## config.mk

```make
export PLATFORM = ihp-sg13g2
export DESIGN_NAME = mean_divider
export DESIGN_NICKNAME = d
export VERILOG_FILES = /design/src/rtl/mean_divider.sv
export SDC_FILE = /design/constraint.sdc
export NUM_CORES = 1
export LEC_CHECK = 0
export CAP_MARGIN = 20
export CORE_UTILIZATION = 45
export DETAILED_ROUTE_END_ITERATION = 10
export DONT_BUFFER_PORTS = 1
export GPL_ROUTABILITY_DRIVEN = 0
export PLACE_DENSITY_LB_ADDON = 0.3
export SYNTH_ARGS = -nofsm -noshare
export SYNTH_HDL_FRONTEND = slang
export SYNTH_SLANG_ARGS = --single-unit
export TNS_END_PERCENT = 5
```

## constraint.sdc

```tcl
create_clock -name clk -period 5.6 [get_ports clk]
set_clock_uncertainty 0.05 [all_clocks]
set_input_delay 0.84 -clock clk [delete_from_list [all_inputs] [get_ports clk]]
set_output_delay 0.84 -clock clk [all_outputs]
set_load 0.005 [all_outputs]
```

## src/rtl/mean_divider.sv

```systemverilog
// Per-cluster mean update: a serial restoring divider divides the R/G/B sums by the pixel count in parallel.
// It emits a saturated 8-bit-per-channel mean and a flag that is set when the new mean differs from the old one.
module mean_divider #(
    parameter int SUM_W  = 26,
    parameter int CNT_W  = 14,
    parameter int IDX_W  = 4,
    parameter int THRESH = 0
) (
    input  logic             clk,
    input  logic             reset,
    input  logic             in_valid,
    output logic             in_ready,
    input  logic [IDX_W-1:0] in_idx,
    input  logic [SUM_W-1:0] in_sum_r,
    input  logic [SUM_W-1:0] in_sum_g,
    input  logic [SUM_W-1:0] in_sum_b,
    input  logic [CNT_W-1:0] in_count,
    input  logic [23:0]      in_old_mean,
    output logic             out_valid,
    input  logic             out_ready,
    output logic [IDX_W-1:0] out_idx,
    output logic [23:0]      out_mean,
    output logic             out_changed
);

    // state | meaning
    // IDLE  | waiting for a request, in_ready high
    // DIV   | one quotient bit per cycle, SUM_W cycles
    // CHECK | saturate quotients, compare with old mean, load outputs
    // HOLD  | out_valid high until consumer accepts
    typedef enum logic [1:0] {IDLE, DIV, CHECK, HOLD} state_t;

    localparam int BC_W = $clog2(SUM_W);
    localparam logic [8:0] THR = 9'(THRESH);

    state_t state, state_nx;

    logic [IDX_W-1:0]          idx_q;
    logic [CNT_W-1:0]          count_q;
    logic [23:0]               old_q;
    logic [BC_W-1:0]           bit_cnt;
    logic [2:0][SUM_W-1:0]     sum_q;
    logic [2:0][SUM_W-1:0]     quo_q;
    logic [2:0][CNT_W:0]       rem_q;
    logic [2:0][CNT_W:0]       rem_sh;
    logic [2:0][CNT_W:0]       rem_nx;
    logic [2:0]                q_bit;
    logic [2:0][7:0]           sat;
    logic [2:0][7:0]           diff;
    logic                      chg;

    assign in_ready  = (state == IDLE);
    assign out_valid = (state == HOLD);

    always_ff @(posedge clk or negedge reset) begin
        if (!reset) state <= IDLE;
        else        state <= state_nx;
    end

    always_comb begin
        state_nx = state;
        case (state)
            IDLE:    if (in_valid) state_nx = (in_count == '0) ? CHECK : DIV;
            DIV:     if (bit_cnt == '0) state_nx = CHECK;
            CHECK:   state_nx = HOLD;
            HOLD:    if (out_ready) state_nx = IDLE;
            default: state_nx = IDLE;
        endcase
    end

    // The remainder always stays below count, so its top bit can be dropped before each shift.
    always_comb begin
        rem_sh = '0;
        rem_nx = '0;
        q_bit  = '0;
        for (int c = 0; c < 3; c++) begin
            rem_sh[c] = {rem_q[c][CNT_W-1:0], sum_q[c][SUM_W-1]};
            q_bit[c]  = (rem_sh[c] >= {1'b0, count_q});
            rem_nx[c] = q_bit[c] ? rem_sh[c] - {1'b0, count_q} : rem_sh[c];
        end
    end

    always_comb begin
        sat  = '0;
        diff = '0;
        chg  = 1'b0;
        for (int c = 0; c < 3; c++) begin
            sat[c]  = (|quo_q[c][SUM_W-1:8]) ? 8'hFF : quo_q[c][7:0];
            diff[c] = (sat[c] >= old_q[8*(2-c) +: 8]) ? sat[c] - old_q[8*(2-c) +: 8]
                                                      : old_q[8*(2-c) +: 8] - sat[c];
            if ({1'b0, diff[c]} > THR) chg = 1'b1;
        end
    end

    always_ff @(posedge clk or negedge reset) begin
        if (!reset) begin
            idx_q       <= '0;
            count_q     <= '0;
            old_q       <= '0;
            bit_cnt     <= '0;
            sum_q       <= '0;
            quo_q       <= '0;
            rem_q       <= '0;
            out_idx     <= '0;
            out_mean    <= '0;
            out_changed <= 1'b0;
        end else begin
            case (state)
                IDLE: if (in_valid) begin
                    idx_q    <= in_idx;
                    count_q  <= in_count;
                    old_q    <= in_old_mean;
                    sum_q[0] <= in_sum_r;
                    sum_q[1] <= in_sum_g;
                    sum_q[2] <= in_sum_b;
                    quo_q    <= '0;
                    rem_q    <= '0;
                    bit_cnt  <= BC_W'(SUM_W - 1);
                end
                DIV: begin
                    for (int c = 0; c < 3; c++) begin
                        sum_q[c] <= {sum_q[c][SUM_W-2:0], 1'b0};
                        quo_q[c] <= {quo_q[c][SUM_W-2:0], q_bit[c]};
                        rem_q[c] <= rem_nx[c];
                    end
                    bit_cnt <= bit_cnt - 1'b1;
                end
                CHECK: begin
                    out_idx <= idx_q;
                    if (count_q == '0) begin
                        out_mean    <= old_q;
                        out_changed <= 1'b0;
                    end else begin
                        out_mean    <= {sat[0], sat[1], sat[2]};
                        out_changed <= chg;
                    end
                end
                default: ;
            endcase
        end
    end

endmodule
```

==> results of run 1 <==
logic make-up after synthesis:
kind of cell,synth area share [%]
mux,3.81
compound gates,16.5
simple gates,19.1
flops,50.8
buf+inv,6.28
xor+xnor,3.60
cell usage after synthesis (12+ instances only):
master / instances
sg13g2_a21o_1: 13
sg13g2_nand2_1: 199
sg13g2_and2_1: 94
sg13g2_nand3_1: 38
sg13g2_or4_1: 21
sg13g2_xnor2_1: 50
sg13g2_o21ai_1: 169
sg13g2_nor3_1: 12
sg13g2_dfrbpq_1: 276
sg13g2_nor2_1: 78
sg13g2_buf_1: 109
sg13g2_a22oi_1: 117
sg13g2_inv_1: 114
sg13g2_nor4_1: 30
sg13g2_xor2_1: 16
sg13g2_nor2b_1: 26
sg13g2_a21oi_1: 125
sg13g2_nand2b_1: 38
sg13g2_mux2_1: 56
cell type report:
cell class / instances / area share [%]
clock buffer: 49 / 7.08
sequential: 276 / 47.3
timing repair buffer: 136 / 3.45
multi-input combinational: 1149 / 40.0
clock inverter: 1 / 0.0380
inverter: 114 / 2.17
flip-flops by register name, indices dropped and copies added (netlist names):
| name | flops |
|---|---|
| quo_q | 78 |
| sum_q | 75 |
| rem_q | 42 |
| old_q | 24 |
| out_mean | 24 |
| count_q | 14 |
| bit_cnt | 5 |
| idx_q | 4 |
| out_idx | 4 |
| rem_sh | 3 |
| state | 2 |
| out_changed | 1 |
per-layer routing:
layer / GRT usage (%) / routed length (um) / vias to the layer above
Metal5: 0 / 84 / -
Metal2: 19.9 / 25000 / 5421
Metal4: 0.228 / 1530 / 8
Metal3: 13.6 / 22800 / 216
Metal1: - / - / 6038
final timing paths:
kind / from / cells after the start / end
setup reg to reg: count_q[0] / 13 / rem_q[32]
max in group asynchronous: reset / 0 / out_mean[2]
hold reg to reg: sum_q[57] / 2 / sum_q[57]
setup / recovery: count_q[0] / 13 / rem_q[32]
min in group asynchronous: reset / 0 / sum_q[61]
hold / removal: sum_q[57] / 2 / sum_q[57]
stage by stage:
step	utilization [%]	setup WS (ns)	cell area (um2)	std cells
CTS	49.5	3.07	28600	1725
detailed placement	45.9	3.09	26600	1675
floorplan	-	3.65	26600	1662
global route	49.5	2.88	28600	1725
global placement	45.9	3.16	26600	1675
finish	49.5	3.11	28600	1725
worst register-to-register path, stage delays in order (launching register included):
cell and delay [ns]:
sg13g2_dfrbpq_1 0.26, sg13g2_nor2b_1 0.23, sg13g2_nor2_1 0.09, sg13g2_o21ai_1 0.19, sg13g2_a22oi_1 0.12, sg13g2_nor2_1 0.16, sg13g2_a21o_1 0.21, sg13g2_a221oi_1 0.13
sg13g2_a21o_1 0.15, sg13g2_a21oi_2 0.15, sg13g2_buf_1 0.21, sg13g2_buf_1 0.19, sg13g2_or4_1 0.13, sg13g2_nand3_1 0.07
layout by cell type, fill, tap and decap left out:
master and count:
sg13g2_mux2_1 56, sg13g2_buf_1 136, sg13g2_nand3_1 38, sg13g2_inv_4 1, sg13g2_and4_1 1, sg13g2_o21ai_1 169, sg13g2_nand2b_2 1, sg13g2_nor4_1 30
sg13g2_buf_16 40, sg13g2_nand2b_1 38, sg13g2_buf_8 9, sg13g2_and3_1 7, sg13g2_dfrbpq_1 276, sg13g2_nand2_1 199, sg13g2_nor2b_2 1, sg13g2_a21o_1 13
sg13g2_nand3b_1 11, sg13g2_or4_1 21, sg13g2_inv_1 114, sg13g2_or2_1 11, sg13g2_a21oi_1 125, sg13g2_nor2_1 78, sg13g2_a21oi_2 11, sg13g2_nand4_1 11
sg13g2_a221oi_1 9, sg13g2_xnor2_1 50, sg13g2_nor3_2 2, sg13g2_or3_1 2, sg13g2_a22oi_1 117, sg13g2_xor2_1 16, sg13g2_and2_1 94, sg13g2_nor3_1 12
sg13g2_nor2b_1 26
==> impl_summary.log, run 1 <==
INFO  metric die_area = 77500 um2
INFO  metric worst_slew_pin_tran = 0.481 ns
INFO  metric globalRouteTotalUtil = 8.27%
INFO  metric io-pin-count = 155
INFO  metric floorplan.tapcells = 0
INFO  metric routed_wire_length_per_instance = 28.7 um
INFO  metric clk-insertion-delay-late = 0.31 ns
INFO  metric type_of_element_launching_the_critical_path = flop
INFO  metric ys_ff_latch = 276
INFO  metric via_count_of_the_first_global_routing_pass = 11900
INFO  metric critPathArrivalTime = 2.62 ns
INFO  metric number_of_warnings_issued_by_yosys = 1
INFO  metric timing.setup.tns = 0 ns
INFO  metric run_status = complete, no violations
INFO  metric cap_violations = 0
INFO  metric area.growth.synth_to_final = 7.40%
INFO  metric cpPeakStageDelay = 0.26 ns
INFO  metric number_of_hold_violations_in_the_final_report = 0
INFO  metric timing.setup.critical_path_class = flop to flop
INFO  metric nets = 1845
INFO  metric headroom_to_the_max_slew_limit = 80.8%
INFO  metric regArea = 13500 um2
INFO  metric clk_pin_slew_worst_paths = 0.03 ns
INFO  metric yosys.area.top_type = sg13g2_dfrbpq_1
INFO  metric drt_pre_antenna_iters = 5
INFO  metric synth-seq-area-share = 50.8%
INFO  metric drt-vias-per-instance = 6.77
INFO  metric max_freq = 0.402 GHz
INFO  metric ff2ff_setup_slack = 3.11 ns
INFO  metric cts.root.buffer_cell = sg13g2_buf_8
INFO  metric postCtsHoldBufs = 0
INFO  metric crit_required = 5.73 ns
INFO  metric htree_levels = 3
INFO  metric routed-via-count = 11700
INFO  metric port_buffers = 0
INFO  metric numCtsBuffers = 44
INFO  metric number_of_buffer_and_inverter_stages_on_the_critical_path = 2
INFO  metric grt_antenna_before_repair = 0
INFO  metric grt_pass1_wl = 78100 um
INFO  metric postSynthCellCount = 1662
INFO  metric syn_area_per_cell = 16.0 um2
INFO  metric post-dp-hpwl = 36100 um
INFO  metric remaining_drc_errors = 0
INFO  metric hp-class = flop to flop
INFO  metric crit_path_max_fanout = 8
INFO  metric wirelength = 49400 um
INFO  metric chipWidth = 278 um
INFO  metric rows = 63
INFO  metric clock_tree.buffer_depth = 3
INFO  metric end_kind = flop
INFO  metric crit_path_cell_trace = nor2b_1 > nor2_1 > o21ai_1 > a22oi_1 > nor2_1 > a21o_1 > a221oi_1 > a21o_1 > a21oi_2 > buf_1 > buf_1 > or4_1 > nand3_1
INFO  metric synth_largest_type_area_fraction = 50.8%
INFO  metric placeableCoreArea = 57800 um2
INFO  metric post_cts_resized = 0
INFO  metric worst_hold_margin = 0.231 ns
INFO  metric dr.first_iter.drc_count = 567
INFO  metric synth.top_cells.by_area = sg13g2_dfrbpq_1, sg13g2_o21ai_1, sg13g2_nand2_1
INFO  metric drv_fanout = 0
INFO  metric initial_utilization = 46.1%
INFO  metric number_of_max_slew_violations_in_the_final_report = 0
INFO  metric period_share = 44.4%
INFO  metric clock_sink_count = 276
INFO  metric ant_nets = 0
INFO  metric layout-drive-gt1-share = 3.77%
INFO  metric crit_family = compound AO/OA/AOI/OAI gates
INFO  metric tritoncts_clock_tree = done
INFO  metric finalWorstPathRequiredPeriod = 2.49 ns
INFO  metric fillerInstances = 3275
INFO  metric final-setup-viol-count = 0
INFO  metric setup_repair_after_global_routing_missed_its_margin = false
INFO  metric synth_nets = 1786
INFO  metric mapped_cell_area = 26600 um2
INFO  metric grt_overflow = 0
INFO  metric multi_input_comb_area = 11400 um2
INFO  metric pin_count_of_the_biggest_net_entering_global_routing = 277
INFO  metric post_cts_setup_buffers = 0
INFO  metric flip_flop_cell_with_the_highest_count_after_synthesis = sg13g2_dfrbpq_1
INFO  metric antenna_cells = 0
INFO  metric synth_cell_type_count = 34
INFO  metric cp_slowest_cell = sg13g2_dfrbpq_1
INFO  metric die_height = 278 um
Power of run 1 is left out: the tool's default activity adds up to more than one toggle a clock period on the data nets, which glitch-free logic cannot reach.
==> run 2, diff against run 1 <==
--- a/config.mk
+++ b/config.mk
@@ -5,6 +5,7 @@
 export SDC_FILE = /design/constraint.sdc
 export NUM_CORES = 1
 export LEC_CHECK = 0
+export ABC_AREA = 1
 export CAP_MARGIN = 20
 export CORE_UTILIZATION = 45
 export DETAILED_ROUTE_END_ITERATION = 10
==> constraint.sdc (replaced) <==
create_clock -name clk -period 2.4 [get_ports clk]
set_clock_uncertainty 0.05 [all_clocks]
set_input_delay 0.36 -clock clk [delete_from_list [all_inputs] [get_ports clk]]
set_output_delay 0.36 -clock clk [all_outputs]
set_load 0.005 [all_outputs]
==> run 2 against run 1 <==
Against the previous run:
- critical endpoint is now rem_q[22]
- via count down 4.5%
- worst hold slack worse by 0.12 ns
- global-route usage up 0.11 points
- first-iteration DRC count up 15%
- sequential share of layout area up 1.2 points
- count of clock-buffer cells in the layout unchanged
- largest cell class unchanged
- core utilization down 0.58 points
- synthesized area down 2.7%
- die area down 2.3%
- wire length down 1.4%
- sequential cell count unchanged
==> impl_summary.log, run 2 <==
INFO  metric finalWorstPathRequiredPeriod = 2.16 ns (-0.322 ns)
INFO  metric max_freq = 0.462 GHz (+15%)
INFO  metric hp-class = input pin to asynchronous set/reset pin
INFO  metric area.growth.synth_to_final = 7.55%
INFO  metric antenna_cells = 0 (unchanged)
INFO  metric cts.root.buffer_cell = sg13g2_buf_8
INFO  metric floorplan.tapcells = 0 (unchanged)
INFO  metric largest_register_ff_count = 78 (unchanged)
INFO  metric dr.first_iter.drc_count = 651 (+15%)
INFO  metric cap_violations = 0 (unchanged)
INFO  metric routed-wl-metal4 = 951 um (-38%)
INFO  metric numCtsBuffers = 44 (unchanged)
INFO  metric grt_overflow = 0 (unchanged)
INFO  metric detail_route_metal3_wl = 23200 um (+1.8%)
INFO  metric register_bank_with_the_most_flops = quo_q
INFO  metric drt-vias-per-instance = 6.30 (-6.9%)
INFO  metric chipWidth = 275 um (-1.2%)
INFO  metric rows = 63 (unchanged)
INFO  metric clk-insertion-delay-late = 0.31 ns (about the same)
INFO  metric multi_input_comb_area = 10300 um2 (-9.9%)
INFO  metric library_cell_with_the_highest_instance_count_after_synthesis = sg13g2_dfrbpq_1
INFO  metric routed-via-count = 11200 (-4.5%)
INFO  metric postSynthCellCount = 1690 (+1.7%)
INFO  metric reg_top3 = quo_q x78, sum_q x75, rem_q x42
INFO  metric routed_metal2_length = 24600 um (-1.7%)
INFO  metric clock_sink_count = 276 (unchanged)
INFO  metric drt_pre_antenna_iters = 5 (unchanged)
INFO  metric drv_fanout = 0 (unchanged)
INFO  metric crit_path_max_fanout = 7 (-1)
INFO  metric pin_count_of_the_biggest_net_entering_global_routing = 277 (unchanged)
INFO  metric syn_area_per_cell = 15.3 um2 (-4.3%)
INFO  metric layout-drive-gt1-share = 5.14% (+1.4 points)
INFO  metric grt_antenna_before_repair = 0 (unchanged)
INFO  metric initial_utilization = 45.5% (-0.60 points)
INFO  metric synth_cell_type_count = 30 (-12%)
INFO  metric end_kind = flop
INFO  metric number_of_warnings_issued_by_yosys = 1 (unchanged)
INFO  metric port_buffers = 0 (unchanged)
INFO  metric htree_levels = 3 (unchanged)
INFO  metric yosys-top-cells-count = sg13g2_dfrbpq_1, sg13g2_nand2_1, sg13g2_o21ai_1
INFO  metric io-pin-count = 155 (unchanged)
INFO  metric period_share = 90.2% (+46 points)
INFO  metric timing.setup.tns = 0 ns (unchanged)
INFO  metric grt_pass1_wl = 76400 um (-2.1%)
INFO  metric nets = 1891 (+2.5%)
INFO  metric worst_slew_pin_tran = 0.501 ns (+0.0207 ns)
INFO  metric tritoncts_clock_tree = done
INFO  metric placeableCoreArea = 57000 um2 (-1.4%)
INFO  metric regArea = 13500 um2 (unchanged)
INFO  metric clk_pin_slew_worst_paths = 0.03 ns (about the same)
INFO  metric globalRouteTotalUtil = 8.38% (+0.11 points)
INFO  metric synth.top_cells.by_area = sg13g2_dfrbpq_1, sg13g2_o21ai_1, sg13g2_nand2_1
INFO  metric synth_largest_type_area_fraction = 52.1% (+1.4 points)
INFO  metric flip_flop_cell_with_the_highest_count_after_synthesis = sg13g2_dfrbpq_1
INFO  metric timing.setup.critical_path_class = flop to flop
INFO  metric mostFrequentLayoutCell = sg13g2_dfrbpq_1
INFO  metric critPathArrivalTime = 2.30 ns (-0.32 ns)
INFO  metric die_area = 75600 um2 (-2.3%)
INFO  metric ant_nets = 0 (unchanged)
INFO  metric die_height = 275 um (-1.2%)
INFO  metric number_of_max_slew_violations_in_the_final_report = 0 (unchanged)
INFO  metric number_of_hold_violations_in_the_final_report = 0 (unchanged)
INFO  metric setup_repair_after_global_routing_missed_its_margin = false
INFO  metric mostFrequentLayoutCells = sg13g2_dfrbpq_1, sg13g2_nand2_1, sg13g2_o21ai_1
INFO  metric routed_wire_length_per_instance = 27.5 um (-3.9%)
INFO  metric remaining_drc_errors = 0 (unchanged)
INFO  metric headroom_to_the_max_slew_limit = 80.0% (-0.83 points)
INFO  metric fillerInstances = 3266 (-0.27%)
INFO  metric ys_ff_latch = 276 (unchanged)
INFO  metric synth-seq-area-share = 52.1% (+1.4 points)
INFO  metric via_count_of_the_first_global_routing_pass = 11500 (-3.3%)
INFO  metric synth_nets = 1814 (+1.6%)
INFO  metric run_status = complete, no violations
INFO  metric mapped_cell_area = 25900 um2 (-2.7%)
INFO  metric final-setup-viol-count = 0 (unchanged)
INFO  metric post-dp-hpwl = 36200 um (+0.19%)
INFO  metric crit_required = 2.54 ns (-3.19 ns)
INFO  metric yosys.area.top_type = sg13g2_dfrbpq_1
INFO  metric clock_tree.buffer_depth = 3 (unchanged)
INFO  metric wirelength = 48800 um (-1.4%)
INFO  metric worst_hold_margin = 0.114 ns (-0.117 ns)
INFO  metric type_of_element_launching_the_critical_path = flop
## run 2: path summary, 6_finish.rpt
path / start / endpoint / cells after the start / slack [ns]
setup / recovery: count_q[0] / rem_q[22] / 20 / 0.24
hold / removal: reset / sum_q[71] / 0 / 0.11
setup reg to reg: count_q[0] / rem_q[22] / 20 / 0.24
hold reg to reg: quo_q[28] / quo_q[28] / 2 / 0.24
max in group asynchronous: reset / out_mean[23] / 0 / 1.93
min in group clk: in_count[6] / count_q[6] / 2 / 0.11
## run 2: area by class of cell
cell class | instances | share of cell area [%]
Multi-Input combinational cell | 1131 | 37.0
Clock buffer | 49 | 7.27
Clock inverter | 1 | 0.0390
Timing Repair Buffer | 137 | 3.75
Sequential cell | 276 | 48.5
Inverter | 177 | 3.47
## run 2: stage by stage
stage / instances / worst slack [ns] / area [um2] / util [%]
2_1_floorplan: 1690 / 0.557 / 25900 / -
3_3_place_gp: 1721 / 0.303 / 25800 / 45.3
3_5_place_dp: 1721 / 0.223 / 25800 / 45.3
4_1_cts: 1771 / 0.210 / 27900 / 48.9
5_1_grt: 1771 / 0.00108 / 27900 / 48.9
6_report: 1771 / 0.236 / 27900 / 48.9
## run 2: timing repair
item | in CTS | in global routing
gates resized for setup | 0 | 2
hold buffers | 0 | 0
setup buffers | 0 | 0
endpoints found under the setup margin | 0 | 5
## run 2: logic make-up (layout without fill, tap and decap cells)
| group | after synthesis | count (layout) | share of synthesized area, % |
|---|---|---|---|
| AND/OR/NAND/NOR | 604 | 604 | 18.6 |
| AO/OA/AOI/OAI | 438 | 438 | 15.8 |
| flip-flops | 276 | 276 | 52.1 |
| XOR/XNOR | 66 | 66 | 3.69 |
| multiplexers | 23 | 23 | 1.61 |
| buffers and inverters | 283 | 364 | 8.08 |
## run 2: metal layers
layer / vias up / track usage [%] / share of wire [%]
Metal1: 5874 / - / -
Metal2: 5119 / 19.7 / 50
Metal3: 168 / 14.3 / 48
Metal4: 2 / 0.0170 / 2.0
Metal5: - / 0 / 0.0062
## run 2: critical path, stage by stage (launching register included)
cell             delay (ns)
sg13g2_dfrbpq_1        0.21
sg13g2_buf_1           0.15
sg13g2_nand2_1         0.10
sg13g2_a21oi_2         0.10
sg13g2_a21oi_2         0.11
sg13g2_nand2_2         0.06
sg13g2_nand2_2         0.04
sg13g2_nand3_1         0.11
sg13g2_nand2_2         0.05
sg13g2_nand3_1         0.11
sg13g2_nand2b_2        0.05
sg13g2_nand3_1         0.11
sg13g2_nand2_2         0.05
sg13g2_nand3_1         0.11
sg13g2_nand2_2         0.06
sg13g2_nand3_1         0.11
sg13g2_nand2_2         0.09
sg13g2_buf_1           0.18
sg13g2_a21oi_2         0.09
sg13g2_o21ai_1         0.06
sg13g2_o21ai_1         0.06
Power of run 2 is left out for the same reason.
==> run 3, diff against run 2 <==
--- a/config.mk
+++ b/config.mk
@@ -5,7 +5,7 @@
 export SDC_FILE = /design/constraint.sdc
 export NUM_CORES = 1
 export LEC_CHECK = 0
-export ABC_AREA = 1
+export ABC_AREA = 0
 export CAP_MARGIN = 20
 export CORE_UTILIZATION = 45
 export DETAILED_ROUTE_END_ITERATION = 10
==> constraint.sdc (replaced) <==
create_clock -name clk -period 1.8 [get_ports clk]
set_clock_uncertainty 0.05 [all_clocks]
set_input_delay 0.27 -clock clk [delete_from_list [all_inputs] [get_ports clk]]
set_output_delay 0.27 -clock clk [all_outputs]
set_load 0.005 [all_outputs]
==> run 3 against run 2 <==
Against the previous run:
- the run now ends with negative setup slack unresolved
- register-to-register slack lost 0.50 ns
- cell count grew 11%
- die area grew 2.4%
- count of clock-buffer cells in the layout is the same
- first-iteration DRC count grew 7.1%
- non-clock buffer count grew 232
- worst hold slack lost 0.076 ns
- worst setup slack lost 0.50 ns
- critical endpoint is now rem_q[25]
==> impl_summary.log, run 3 (synthesis gave the netlist of run 1 again) <==
INFO  metric run_status = complete, but fails checks
INFO  metric failing_checks = negative setup slack
INFO  metric antenna_cells = 0 (unchanged)
INFO  metric die_area = 77500 um2 (+2.4%)
INFO  metric io-pin-count = 155 (unchanged)
INFO  metric cap_violations = 0 (unchanged)
INFO  metric clk-insertion-delay-late = 0.31 ns (about the same)
INFO  metric final-setup-viol-count = 39 (+39)
INFO  metric end_kind = flop
INFO  metric layout-drive-gt1-share = 7.51% (+2.4 points)
INFO  metric htree_levels = 3 (unchanged)
INFO  metric grt_overflow = 0 (unchanged)
INFO  metric drt-vias-per-instance = 6.33 (+0.44%)
INFO  metric clock_tree.buffer_depth = 3 (unchanged)
INFO  metric mostFrequentLayoutCells = sg13g2_buf_1, sg13g2_dfrbpq_1, sg13g2_nand2_1
INFO  metric drt_pre_antenna_iters = 5 (unchanged)
INFO  metric clk_pin_slew_worst_paths = 0.03 ns (about the same)
INFO  metric finalWorstPathRequiredPeriod = 2.06 ns (-0.103 ns)
INFO  metric routed-via-count = 12400 (+11%)
INFO  metric clock_sink_count = 276 (unchanged)
INFO  metric largest_register_ff_count = 78 (unchanged)
INFO  metric grt_pass1_wl = 81800 um (+6.9%)
INFO  metric grt_antenna_before_repair = 0 (unchanged)
INFO  metric multi_input_comb_area = 11600 um2 (+12%)
INFO  metric number_of_max_slew_violations_in_the_final_report = 0 (unchanged)
INFO  metric headroom_to_the_max_slew_limit = 78.5% (-1.5 points)
INFO  metric pin_count_of_the_biggest_net_entering_global_routing = 277 (unchanged)
INFO  metric routed_wire_length_per_instance = 26.4 um (-3.9%)
INFO  metric setup_repair_after_global_routing_missed_its_margin = true
INFO  metric timing.setup.critical_path_class = flop to flop
INFO  metric floorplan.tapcells = 0 (unchanged)
INFO  metric rows = 63 (unchanged)
INFO  metric placement.setup.worst_slack = -0.290 ns (-0.513 ns)
INFO  metric regArea = 13500 um2 (about the same)
INFO  metric number_of_hold_violations_in_the_final_report = 0 (unchanged)
INFO  metric die_height = 278 um (+1.2%)
INFO  metric type_of_element_launching_the_critical_path = flop
INFO  metric initial_utilization = 46.1% (+0.60 points)
INFO  metric numCtsBuffers = 44 (unchanged)
INFO  metric port_buffers = 0 (unchanged)
INFO  metric critPathArrivalTime = 2.18 ns (-0.12 ns)
INFO  metric register_bank_with_the_most_flops = quo_q
INFO  metric tritoncts_clock_tree = done
INFO  metric post-dp-hpwl = 37800 um (+4.4%)
INFO  metric dr.first_iter.drc_count = 697 (+7.1%)
INFO  metric chipWidth = 278 um (+1.2%)
INFO  metric drv_fanout = 0 (unchanged)
INFO  metric cts.root.buffer_cell = sg13g2_buf_8
INFO  metric max_freq = 0.485 GHz (+5.0%)
INFO  metric globalRouteTotalUtil = 8.67% (+0.29 points)
INFO  metric crit_path_max_fanout = 4 (-3)
INFO  metric finalCoreUtilization = 53.5% (+4.6 points)
INFO  metric mostFrequentLayoutCell = sg13g2_buf_1
INFO  metric final_critical_path_setup_slack = -0.262 ns (-0.497 ns)
INFO  metric period_share = 115% (+24 points)
INFO  metric hp-class = input pin to flop
INFO  metric placeableCoreArea = 57800 um2 (+1.4%)
INFO  metric remaining_drc_errors = 0 (unchanged)
INFO  metric reg_top3 = quo_q x78, sum_q x75, rem_q x42
INFO  metric wirelength = 51800 um (+6.2%)
INFO  metric via_count_of_the_first_global_routing_pass = 12400 (+8.1%)
INFO  metric area.growth.synth_to_final = 16.0%
INFO  metric crit_required = 1.92 ns (-0.62 ns)
INFO  metric worst_slew_pin_tran = 0.538 ns (+0.0369 ns)
INFO  metric nets = 2078 (+9.9%)
INFO  metric ant_nets = 0 (unchanged)
INFO  metric fillerInstances = 3138 (-3.9%)
==> run 3: cell types whose count changed in the layout (fill, tap and decap cells not counted), moves of 33 or more <==
cell and change:
sg13g2_nor2_1 -53, sg13g2_nand2_1 -79, sg13g2_buf_1 +168, sg13g2_a22oi_1 +80, sg13g2_and2_1 +89, sg13g2_o21ai_1 -66
sg13g2_mux2_1 +33, sg13g2_nand2b_1 -51, sg13g2_inv_1 -60
==> run 3: per-layer routing <==
| layer | global-route usage, % | vias to the layer above | wire, um |
|---|---|---|---|
| Metal1 | - | 6507 | - |
| Metal2 | 21.5 | 5628 | 27500 |
| Metal3 | 13.7 | 256 | 22800 |
| Metal4 | 0.261 | 5 | 1500 |
| Metal5 | 0 | - | 20 |
==> run 3: final cells by class <==
cell class / count / share of cell area [%]
flip-flops and latches: 276 / 43.8
multi-input cells: 1149 / 37.4
repair buffers: 369 / 10.2
clock buffers: 49 / 6.56
inverters: 114 / 2.01
clock inverters: 1 / 0.0352
==> run 3: stage by stage <==
step	hold WS (ns)	std cells	setup TNS (ns)	instance area, um2
after global routing	0.00134	1958	-12.59	30900
after detailed placement	0.226	1867	-6.73	28200
after floorplan	0.212	1662	-0.970	26600
after global placement	0.221	1866	-4.00	28200
final	0.0375	1958	-5.53	30900
after CTS	0.00676	1947	-3.17	30700
==> run 3: worst paths after layout <==
kind	from	end	slack [ns]	depth (start not counted)
worst max-delay path	count_q[0]	rem_q[25]	-0.26	14
worst min-delay path	in_count[4]	count_q[4]	0.04	1
worst max register to register	count_q[0]	rem_q[25]	-0.26	14
worst min register to register	sum_q[34]	sum_q[34]	0.23	2
max in group asynchronous	reset	old_q[6]	1.24	0
min in group asynchronous	reset	sum_q[60]	0.06	0
==> run 3: timing repair <==
action,4_1_cts,5_1_grt
endpoints found under the setup margin,46,46
pin swaps,16,20
hold buffers,8,8
gates cloned,0,0
setup buffers,22,5
gates resized for setup,30,11
hold endpoints to repair,8,8
==> run 3: worst max-delay path: stages, from the launching register on <==
cell             delay (ns)
sg13g2_dfrbpq_2        0.20
sg13g2_buf_8           0.08
sg13g2_nor2b_2         0.08
sg13g2_a221oi_1        0.13
sg13g2_a22oi_1         0.11
sg13g2_a22oi_1         0.24
sg13g2_nor3_2          0.12
sg13g2_nor4_2          0.23
sg13g2_nor4_2          0.10
sg13g2_nor3_2          0.12
sg13g2_buf_1           0.09
sg13g2_buf_2           0.08
sg13g2_nand3b_1        0.10
sg13g2_xor2_1          0.12
sg13g2_o21ai_1         0.09
Power of run 3 is left out for the same reason.
